===== src/rtl/queue_ptr_counter_if.sv =====
// Request/status bundle between a queue client and the pointer/occupancy counter.
interface queue_ptr_counter_if #(
  parameter int unsigned NUM_OF_BIT = 4
);

  // Requests from the client
  logic                  enable;
  logic                  clear;
  logic                  push;
  logic                  pop;

  // Addresses and status returned by the counter
  logic [NUM_OF_BIT-1:0] wr_ptr;
  logic [NUM_OF_BIT-1:0] rd_ptr;
  logic [NUM_OF_BIT:0]   count;
  logic                  full;
  logic                  empty;
  logic                  almost_full;
  logic                  almost_empty;
  logic                  push_ack;
  logic                  pop_ack;
  logic                  overflow;
  logic                  underflow;

  // Client side: issues requests, observes status
  modport master (
    output enable, clear, push, pop,
    input  wr_ptr, rd_ptr, count, full, empty, almost_full, almost_empty,
           push_ack, pop_ack, overflow, underflow
  );

  // Counter side: consumes requests, drives status
  modport slave (
    input  enable, clear, push, pop,
    output wr_ptr, rd_ptr, count, full, empty, almost_full, almost_empty,
           push_ack, pop_ack, overflow, underflow
  );

endinterface


===== src/rtl/queue_ptr_counter.sv =====
// Write/read index counters with arbitrary-depth wrap, occupancy count,
// threshold flags and sticky overflow/underflow for circular-buffer queues.
// Every output comes straight from a register; flags are derived from the
// next-state count so they always agree with the count they accompany.
module queue_ptr_counter #(
  parameter int unsigned NUM_OF_BIT = 4,
  parameter int unsigned DEPTH      = 11,
  parameter int unsigned AF_TH      = DEPTH - 2,
  parameter int unsigned AE_TH      = 2
) (
  input  logic                clk,
  input  logic                reset,
  queue_ptr_counter_if.slave  bus
);

  localparam int unsigned PW = NUM_OF_BIT;
  localparam int unsigned CW = NUM_OF_BIT + 1;

  typedef struct packed {
    logic [PW-1:0] wr_ptr;
    logic [PW-1:0] rd_ptr;
    logic [CW-1:0] count;
    logic          full;
    logic          empty;
    logic          almost_full;
    logic          almost_empty;
    logic          push_ack;
    logic          pop_ack;
    logic          overflow;
    logic          underflow;
  } state_t;

  state_t cur;
  state_t nxt;
  logic   push_ok;
  logic   pop_ok;

  // Idle state shared by reset and clear: empty queue, no acks, no errors
  function automatic state_t idle_state();
    state_t s;
    s              = '0;
    s.empty        = 1'b1;
    s.almost_empty = 1'b1;
    return s;
  endfunction

  // Index advance with wrap at DEPTH-1 (depth need not be a power of two)
  function automatic logic [PW-1:0] advance(input logic [PW-1:0] p);
    return (p == PW'(DEPTH - 1)) ? '0 : p + PW'(1);
  endfunction

  // Next-state: hold when disabled, flush on clear, otherwise push/pop update
  always_comb begin
    nxt     = cur;
    push_ok = 1'b0;
    pop_ok  = 1'b0;
    if (bus.enable) begin
      if (bus.clear) begin
        nxt = idle_state();
      end else begin
        // A pop frees a slot in the same edge, so push-while-full is legal with pop
        pop_ok  = bus.pop & ~cur.empty;
        push_ok = bus.push & (~cur.full | pop_ok);

        if (push_ok) nxt.wr_ptr = advance(cur.wr_ptr);
        if (pop_ok)  nxt.rd_ptr = advance(cur.rd_ptr);

        unique case ({push_ok, pop_ok})
          2'b10:   nxt.count = cur.count + CW'(1);
          2'b01:   nxt.count = cur.count - CW'(1);
          default: nxt.count = cur.count;
        endcase

        nxt.push_ack  = push_ok;
        nxt.pop_ack   = pop_ok;
        nxt.overflow  = cur.overflow  | (bus.push & ~push_ok);
        nxt.underflow = cur.underflow | (bus.pop  & ~pop_ok);

        nxt.full         = (nxt.count == CW'(DEPTH));
        nxt.empty        = (nxt.count == '0);
        nxt.almost_full  = (nxt.count >= CW'(AF_TH));
        nxt.almost_empty = (nxt.count <= CW'(AE_TH));
      end
    end
  end

  // State register; reset overrides enable, clear and requests
  always_ff @(posedge clk) begin
    if (reset) begin
      cur <= idle_state();
    end else begin
      cur <= nxt;
    end
  end

  assign bus.wr_ptr       = cur.wr_ptr;
  assign bus.rd_ptr       = cur.rd_ptr;
  assign bus.count        = cur.count;
  assign bus.full         = cur.full;
  assign bus.empty        = cur.empty;
  assign bus.almost_full  = cur.almost_full;
  assign bus.almost_empty = cur.almost_empty;
  assign bus.push_ack     = cur.push_ack;
  assign bus.pop_ack      = cur.pop_ack;
  assign bus.overflow     = cur.overflow;
  assign bus.underflow    = cur.underflow;

endmodule


===== src/flat_wrapper.sv =====
// flat-port wrapper written by rule: the top's interface ports become plain ports
module queue_ptr_counter_flat 
#(
  parameter int unsigned NUM_OF_BIT = 4,
  parameter int unsigned DEPTH      = 11,
  parameter int unsigned AF_TH      = DEPTH - 2,
  parameter int unsigned AE_TH      = 2
)
  (clk, reset, bus_enable, bus_clear, bus_push, bus_pop, bus_wr_ptr, bus_rd_ptr, bus_count, bus_full, bus_empty, bus_almost_full, bus_almost_empty, bus_push_ack, bus_pop_ack, bus_overflow, bus_underflow);
  queue_ptr_counter_if #(.NUM_OF_BIT(NUM_OF_BIT)) bus_i ();
  input  logic clk;
  input  logic reset;
  input wire logic [$bits(bus_i.enable)-1:0] bus_enable;
  input wire logic [$bits(bus_i.clear)-1:0] bus_clear;
  input wire logic [$bits(bus_i.push)-1:0] bus_push;
  input wire logic [$bits(bus_i.pop)-1:0] bus_pop;
  output wire logic [$bits(bus_i.wr_ptr)-1:0] bus_wr_ptr;
  output wire logic [$bits(bus_i.rd_ptr)-1:0] bus_rd_ptr;
  output wire logic [$bits(bus_i.count)-1:0] bus_count;
  output wire logic [$bits(bus_i.full)-1:0] bus_full;
  output wire logic [$bits(bus_i.empty)-1:0] bus_empty;
  output wire logic [$bits(bus_i.almost_full)-1:0] bus_almost_full;
  output wire logic [$bits(bus_i.almost_empty)-1:0] bus_almost_empty;
  output wire logic [$bits(bus_i.push_ack)-1:0] bus_push_ack;
  output wire logic [$bits(bus_i.pop_ack)-1:0] bus_pop_ack;
  output wire logic [$bits(bus_i.overflow)-1:0] bus_overflow;
  output wire logic [$bits(bus_i.underflow)-1:0] bus_underflow;
  assign bus_i.enable = bus_enable;
  assign bus_i.clear = bus_clear;
  assign bus_i.push = bus_push;
  assign bus_i.pop = bus_pop;
  assign bus_wr_ptr = bus_i.wr_ptr;
  assign bus_rd_ptr = bus_i.rd_ptr;
  assign bus_count = bus_i.count;
  assign bus_full = bus_i.full;
  assign bus_empty = bus_i.empty;
  assign bus_almost_full = bus_i.almost_full;
  assign bus_almost_empty = bus_i.almost_empty;
  assign bus_push_ack = bus_i.push_ack;
  assign bus_pop_ack = bus_i.pop_ack;
  assign bus_overflow = bus_i.overflow;
  assign bus_underflow = bus_i.underflow;
  queue_ptr_counter #(.NUM_OF_BIT(NUM_OF_BIT), .DEPTH(DEPTH), .AF_TH(AF_TH), .AE_TH(AE_TH)) u_core (.clk(clk), .reset(reset), .bus(bus_i));
endmodule

===== config.mk =====
export PLATFORM = asap7
export DESIGN_NAME = queue_ptr_counter_flat
export DESIGN_NICKNAME = d
export VERILOG_FILES = /design/src/rtl/queue_ptr_counter_if.sv /design/src/rtl/queue_ptr_counter.sv /design/src/flat_wrapper.sv
export SDC_FILE = /design/constraint.sdc
export NUM_CORES = 1
export LEC_CHECK = 0
export BUFFER_PORTS_ARGS = -buffer_cell BUFx2_ASAP7_75t_R
export CORE_ASPECT_RATIO = 1.2
export CORE_MARGIN = 3
export CORE_UTILIZATION = 50
export CORNER = WC
export CTS_CLUSTER_SIZE = 40
export DETAILED_ROUTE_END_ITERATION = 7
export PLACE_DENSITY = 0.71
export SYNTH_ARGS = -nofsm -noshare
export SYNTH_HDL_FRONTEND = slang
export SYNTH_SLANG_ARGS = --single-unit

===== constraint.sdc =====
# times in ps, capacitances in fF
create_clock -name clk -period 992 [get_ports clk]
set_clock_uncertainty 15 [all_clocks]
set_input_delay 297.6 -clock clk [delete_from_list [all_inputs] [get_ports clk]]
set_output_delay 297.6 -clock clk [all_outputs]
set_load 1 [all_outputs]

After elaboration in Yosys (flattened, before gate mapping)
Index checks and enable logic that the tools add are counted.
{"block": "totals", "register_bits": 21, "word_cells": 46, "output_inout_bits": 21}
{"block": "op_classes", "n_bitwise": 11, "n_eq_ne": 5, "n_lt_le_gt_ge": 2, "reduce_logical": 5, "n_mux": 8, "addsub": 4}
{"operator": "$mux W21", "count": 1}
{"operator": "$mux W4", "count": 4}
{"operator": "$mux W5", "count": 2}
{"operator": "$pmux W5 S2", "count": 1}
{"operator": "$add A4 B1 Y4 const B", "count": 2}
{"operator": "$eq A4 B4 Y1 const B", "count": 2}
{"operator": "$add A5 B1 Y5 const B", "count": 1}
{"operator": "$eq A5 B4 Y1 const B", "count": 1}
{"operator": "$ge A5 B4 Y1 const B", "count": 1}
{"operator": "$le A5 B2 Y1 const B", "count": 1}
{"operator": "$logic_not A5 Y1", "count": 1}
{"operator": "$sub A5 B1 Y5 const B", "count": 1}
{"operator": "$and A1 B1 Y1", "count": 4}
{"operator": "$not A1 Y1", "count": 4}
{"operator": "$reduce_and A2 Y1", "count": 2}
{"operator": "$reduce_bool A2 Y1", "count": 2}
{"operator": "$or A1 B1 Y1", "count": 3}
{"operator": "$eq A2 B1 Y1 const B", "count": 1}
{"operator": "$eq A2 B2 Y1 const B", "count": 1}

Logic depth before layout (Yosys ltp)
{"block": "depth", "ltp_word": 10, "ltp_mapped": 13, "ltp_nobuf": 12}

Least setup slack after synthesis
OpenSTA, ideal clock, no wires.
{"block": "synth_timing", "path_kind": "input-to-reg", "start": "in bus_pop", "end": "reg u_core.cur (netlist bit u_core.bus.full)", "cell_stages": 13, "arrival_ps": 741.9, "setup_time_ps": 27.3, "n_path_buf": 1, "path_slack_ps": 207.8, "required_ps": 949.7, "path_cell_list": "AND2x4 -> NAND2x2 -> INVx4 -> FAx1 -> INVx1 -> FAx1 -> INVx1 -> AND4x1 -> AO21x1 -> XNOR2x2 -> AND5x1 -> AO32x1 -> BUFx3"}
{"block": "synth_between", "elab_chain_cells": 9, "word_cells_on_any_way": 10}
{"element": "start: declaration", "line_no": "flat_wrapper.sv:16", "source": "input wire logic [$bits(bus_i.pop)-1:0] bus_pop;"}
{"element": "$and A1 B1 Y1 (*)", "line_no": "queue_ptr_counter.sv:62", "source": "pop_ok = bus.pop & ~cur.empty;"}
{"element": "$or A1 B1 Y1", "line_no": "queue_ptr_counter.sv:63", "source": "push_ok = bus.push & (~cur.full | pop_ok);"}
{"element": "$and A1 B1 Y1", "line_no": "queue_ptr_counter.sv:63"}
{"element": "$eq A2 B1 Y1 / $eq A2 B2 Y1 (equally long branches)", "line_no": "queue_ptr_counter.sv:68", "source": "unique case ({push_ok, pop_ok})"}
{"element": "$pmux W5 S2 (*)", "line_no": "queue_ptr_counter.sv:68"}
{"element": "$mux W5 (*)", "line_no": "queue_ptr_counter.sv:58", "source": "if (bus.clear) begin"}
{"element": "$mux W5 (*)", "line_no": "queue_ptr_counter.sv:57", "source": "if (bus.enable) begin"}
{"element": "$eq A5 B4 Y1 (*)", "line_no": "queue_ptr_counter.sv:79", "source": "nxt.full = (nxt.count == CW'(DEPTH));"}
{"element": "$mux W21 (*)", "line_no": "queue_ptr_counter.sv:58"}
{"element": "end signal: assignment", "line_no": "queue_ptr_counter.sv:90", "source": "cur <= idle_state();"}
{"element": "end signal: assignment", "line_no": "queue_ptr_counter.sv:92", "source": "cur <= nxt;"}
{"element": "end: declaration", "line_no": "queue_ptr_counter.sv:33", "source": "state_t cur;"}
Every way passes the cells marked *; elsewhere a longest branch is shown, timed or not. The select of a mux whose other input is x is not followed.
A chain may end at the register's enable or synchronous reset.

Worst setup path after layout
Same ends and word-level chain as after synthesis.

==> summary.txt <==
Run status
  • Outcome: finished clean

STA
  • Max-slew violations: 0
  • Crit path time final: roughly 750 ps
  • Final hold vios: 0
  • Achievable Freq: 1340 MHz
  • Slew @ Worst Pin: 131 ps
  • Final setup TNS: 0 ps
  • # setup viols final: 0
  • Setup ws final: roughly 240 ps
  • Rel. slew slack: between 50% and 60%
  • Final period util: between 70% and 80%
  • RSZ-0062 raised after global routing: no

Placed design
  • Cell total after placement: ~220
  • Gp weighted congestion: around 0.50
  • Port bufs: 26
  • Placement Setup Slack: ~170 ps
  • DP HPWL: roughly 330 um

Synth
  • Syn Nets: 157
  • Synth unique cells: 32
  • Mapped Area: ~18 um^2
  • Synth Register Bits: 21
  • Sequential share of the synthesized area: about 34%
  • Yosys warning count: 1
  • Synth Instances: around 150
  • Mean Syn Cell Area: 0.122 um^2

Floorplan
  • Num rows: 23
  • Die Y: around 13 um
  • Initial core utilization: between 50% and 60%
  • Floorplan Core Area: around 34 um^2
  • I/O pin cnt: 27
  • Die area: roughly 140 um^2
  • Die width: approximately 12 um

GRT
  • Vias in the first global route: about 1300
  • Largest net degree at the start of global routing: 17
  • First-pass GRT wire length: between 600 and 700 um
  • Grt peak-use layer: M3
  • M2 usage: approximately 6%
  • M3 Use GR: 6.63%
  • GRT overflow: 0
  • GRT Overall Usage: between 3 and 4%
  • GR Layer Usage M4: roughly 2.2%

Final layout
  • Filler Cells Inserted: roughly 190
  • Core Util, Final: between 60% and 70%
  • Post-Layout Cell Count: 220
  • Diodes inserted: 0
  • Most frequent cells in the layout: BUFx2 (29), INVx1 (28), DFFHQNx1 (21)
  • Share of layout cells above drive strength 1: ~36%
  • Nets: 183
  • Syn-to-layout area delta: 18.1%
  • Top reg by flops: u_core.bus.count
  • Most common cell after layout, fill and taps aside: BUFx2
  • Max reg flops: 5

Power
  • Overall power: 41.8 uW
  • Max VDD drop: 1.26 mV
  • LEAKAGE: between 200 and 300 nW
  • Pwr Density: ~1900 nW/um^2

Route
  • Antenna viol nets, final: 0
  • Routed vias: roughly 1300
  • Drt total wl: 392 um
  • Wire length per cell: 1.78 um
  • DRT iter0 DRCs: 29
  • DR vias/cell: 6.00
  • Detailed Routing Iterations Pass 1: 4
  • DRC violations left: 0

Clocking
  • Root buf cell: BUFx2
  • Cts hold-fix bufs: 0
  • Post-CTS Setup Bufs: 0
  • CTS Sinks: 21
  • CTS buffer count: 3
  • # resized after CTS: 0
  • Worst skew pair latency: around 70 ps
  • CTS tree: done
  • CTS H-tree lvls: 1
  • CTS clk-pin slew, worst paths: ~54 ps
  • Clock Path Buffers: 2

Critical path
  • CP Capture Type: register
  • Crit path kind: in -> reg
  • Worst endpoint required time: approximately 1000 ps
  • CP Data Arrival Time: between 700 and 800 ps
  • CP Launch Type: primary input
  • Crit Path Max Fanout: 7

Worst hold path
  • HP Class: reg -> reg

Run
  • Maximum capacitance violations: 0
layer usage:
layer | up-vias | routed length, um
M3 | 65 | 189
M1 | 545 | -
M6 | 0 | 0
M2 | 693 | 142
M5 | 0 | 14
M4 | 16 | 45
M7 | - | 0
cell usage after synthesis (all sizes together):
| cell | instances | area, um^2 |
|---|---|---|
| OA211 | 2 | 0.233 |
| AND3 | 8 | 0.700 |
| OA21 | 8 | 0.816 |
| BUF | 5 | 0.379 |
| AND2 | 11 | 1.02 |
| OR3 | 3 | 0.262 |
| OR5 | 1 | 0.117 |
| AO221 | 2 | 0.292 |
| OA22 | 1 | 0.146 |
| AO22 | 1 | 0.131 |
| NAND3 | 1 | 0.160 |
| OR4 | 2 | 0.204 |
| AOI211 | 3 | 0.525 |
| AOI21 | 5 | 0.583 |
| OAI22 | 1 | 0.146 |
| NAND2 | 6 | 0.583 |
| FA | 2 | 0.408 |
| AND4 | 4 | 0.408 |
| AO32 | 3 | 0.350 |
| NOR2 | 6 | 0.525 |
| AND5 | 2 | 0.233 |
| OR2 | 1 | 0.0875 |
| XNOR2 | 8 | 1.30 |
| INV | 30 | 1.37 |
| AO21 | 12 | 1.05 |
| DFFHQN | 21 | 6.12 |
power by group:
part,switching [mW],internal (mW)
Clock,0.00604,0.00575
Sequential,0.000748,0.0206
Combinational,0.00436,0.00405
Total,0.0111,0.0304
cell type report:
type / count / area, um^2 / area share, %
Inverter: 30 / 1.37 / 6.39
Tap cell: 46 / 1.34 / 6.26
Timing Repair Buffer: 26 / 1.90 / 8.84
Sequential cell: 21 / 6.12 / 28.6
Clock buffer: 4 / 0.423 / 1.97
Multi-Input combinational cell: 93 / 10.3 / 48.0
metrics by stage:
stage                     area [um^2]  hold slack [ps]
after floorplan                  18.2             61.3
after global placement           21.0             63.4
after detailed placement         21.0             64.9
after CTS                        21.4             64.2
after global routing             21.4             67.0
final                            21.4             63.7
path summary, 6_finish.rpt:
path                                          from  slack, ps  depth (start not counted)                               end
setup / recovery                           bus_pop        243                         13      u_core.bus.full$_SDFFE_PP0P_
setup reg to reg     u_core.bus.empty$_SDFFE_PP1P_        379                         12      u_core.bus.full$_SDFFE_PP0P_
hold reg to reg   u_core.bus.overflow$_SDFFE_PP0P_         64                          1  u_core.bus.overflow$_SDFFE_PP0P_
hold / removal    u_core.bus.overflow$_SDFFE_PP0P_         64                          1  u_core.bus.overflow$_SDFFE_PP0P_
logic make-up (layout without fill, tap and decap cells):
kind of cell | Yosys count | after routing | synth area share (%)
XOR/XNOR | 8 | 8 | 7.15
AND/OR/NAND/NOR | 45 | 45 | 23.7
flip-flops | 21 | 21 | 33.7
buffers and inverters | 35 | 60 | 9.64
adder cells (fa/ha/maj) | 2 | 2 | 2.25
AO/OA/AOI/OAI | 38 | 38 | 23.5
critical path, stage by stage:
cell and delay [ps]:
BUFx2 32, AND2x4 38, NAND2x2 34, INVx4 24
FAx1 42, INVx1 35, FAx1 47, INVx1 23
AND4x1 29, AO21x1 39, XNOR2x2 47, AND5x1 59
AO32x1 37
Note: power is estimated with default switching activity, not from simulation.
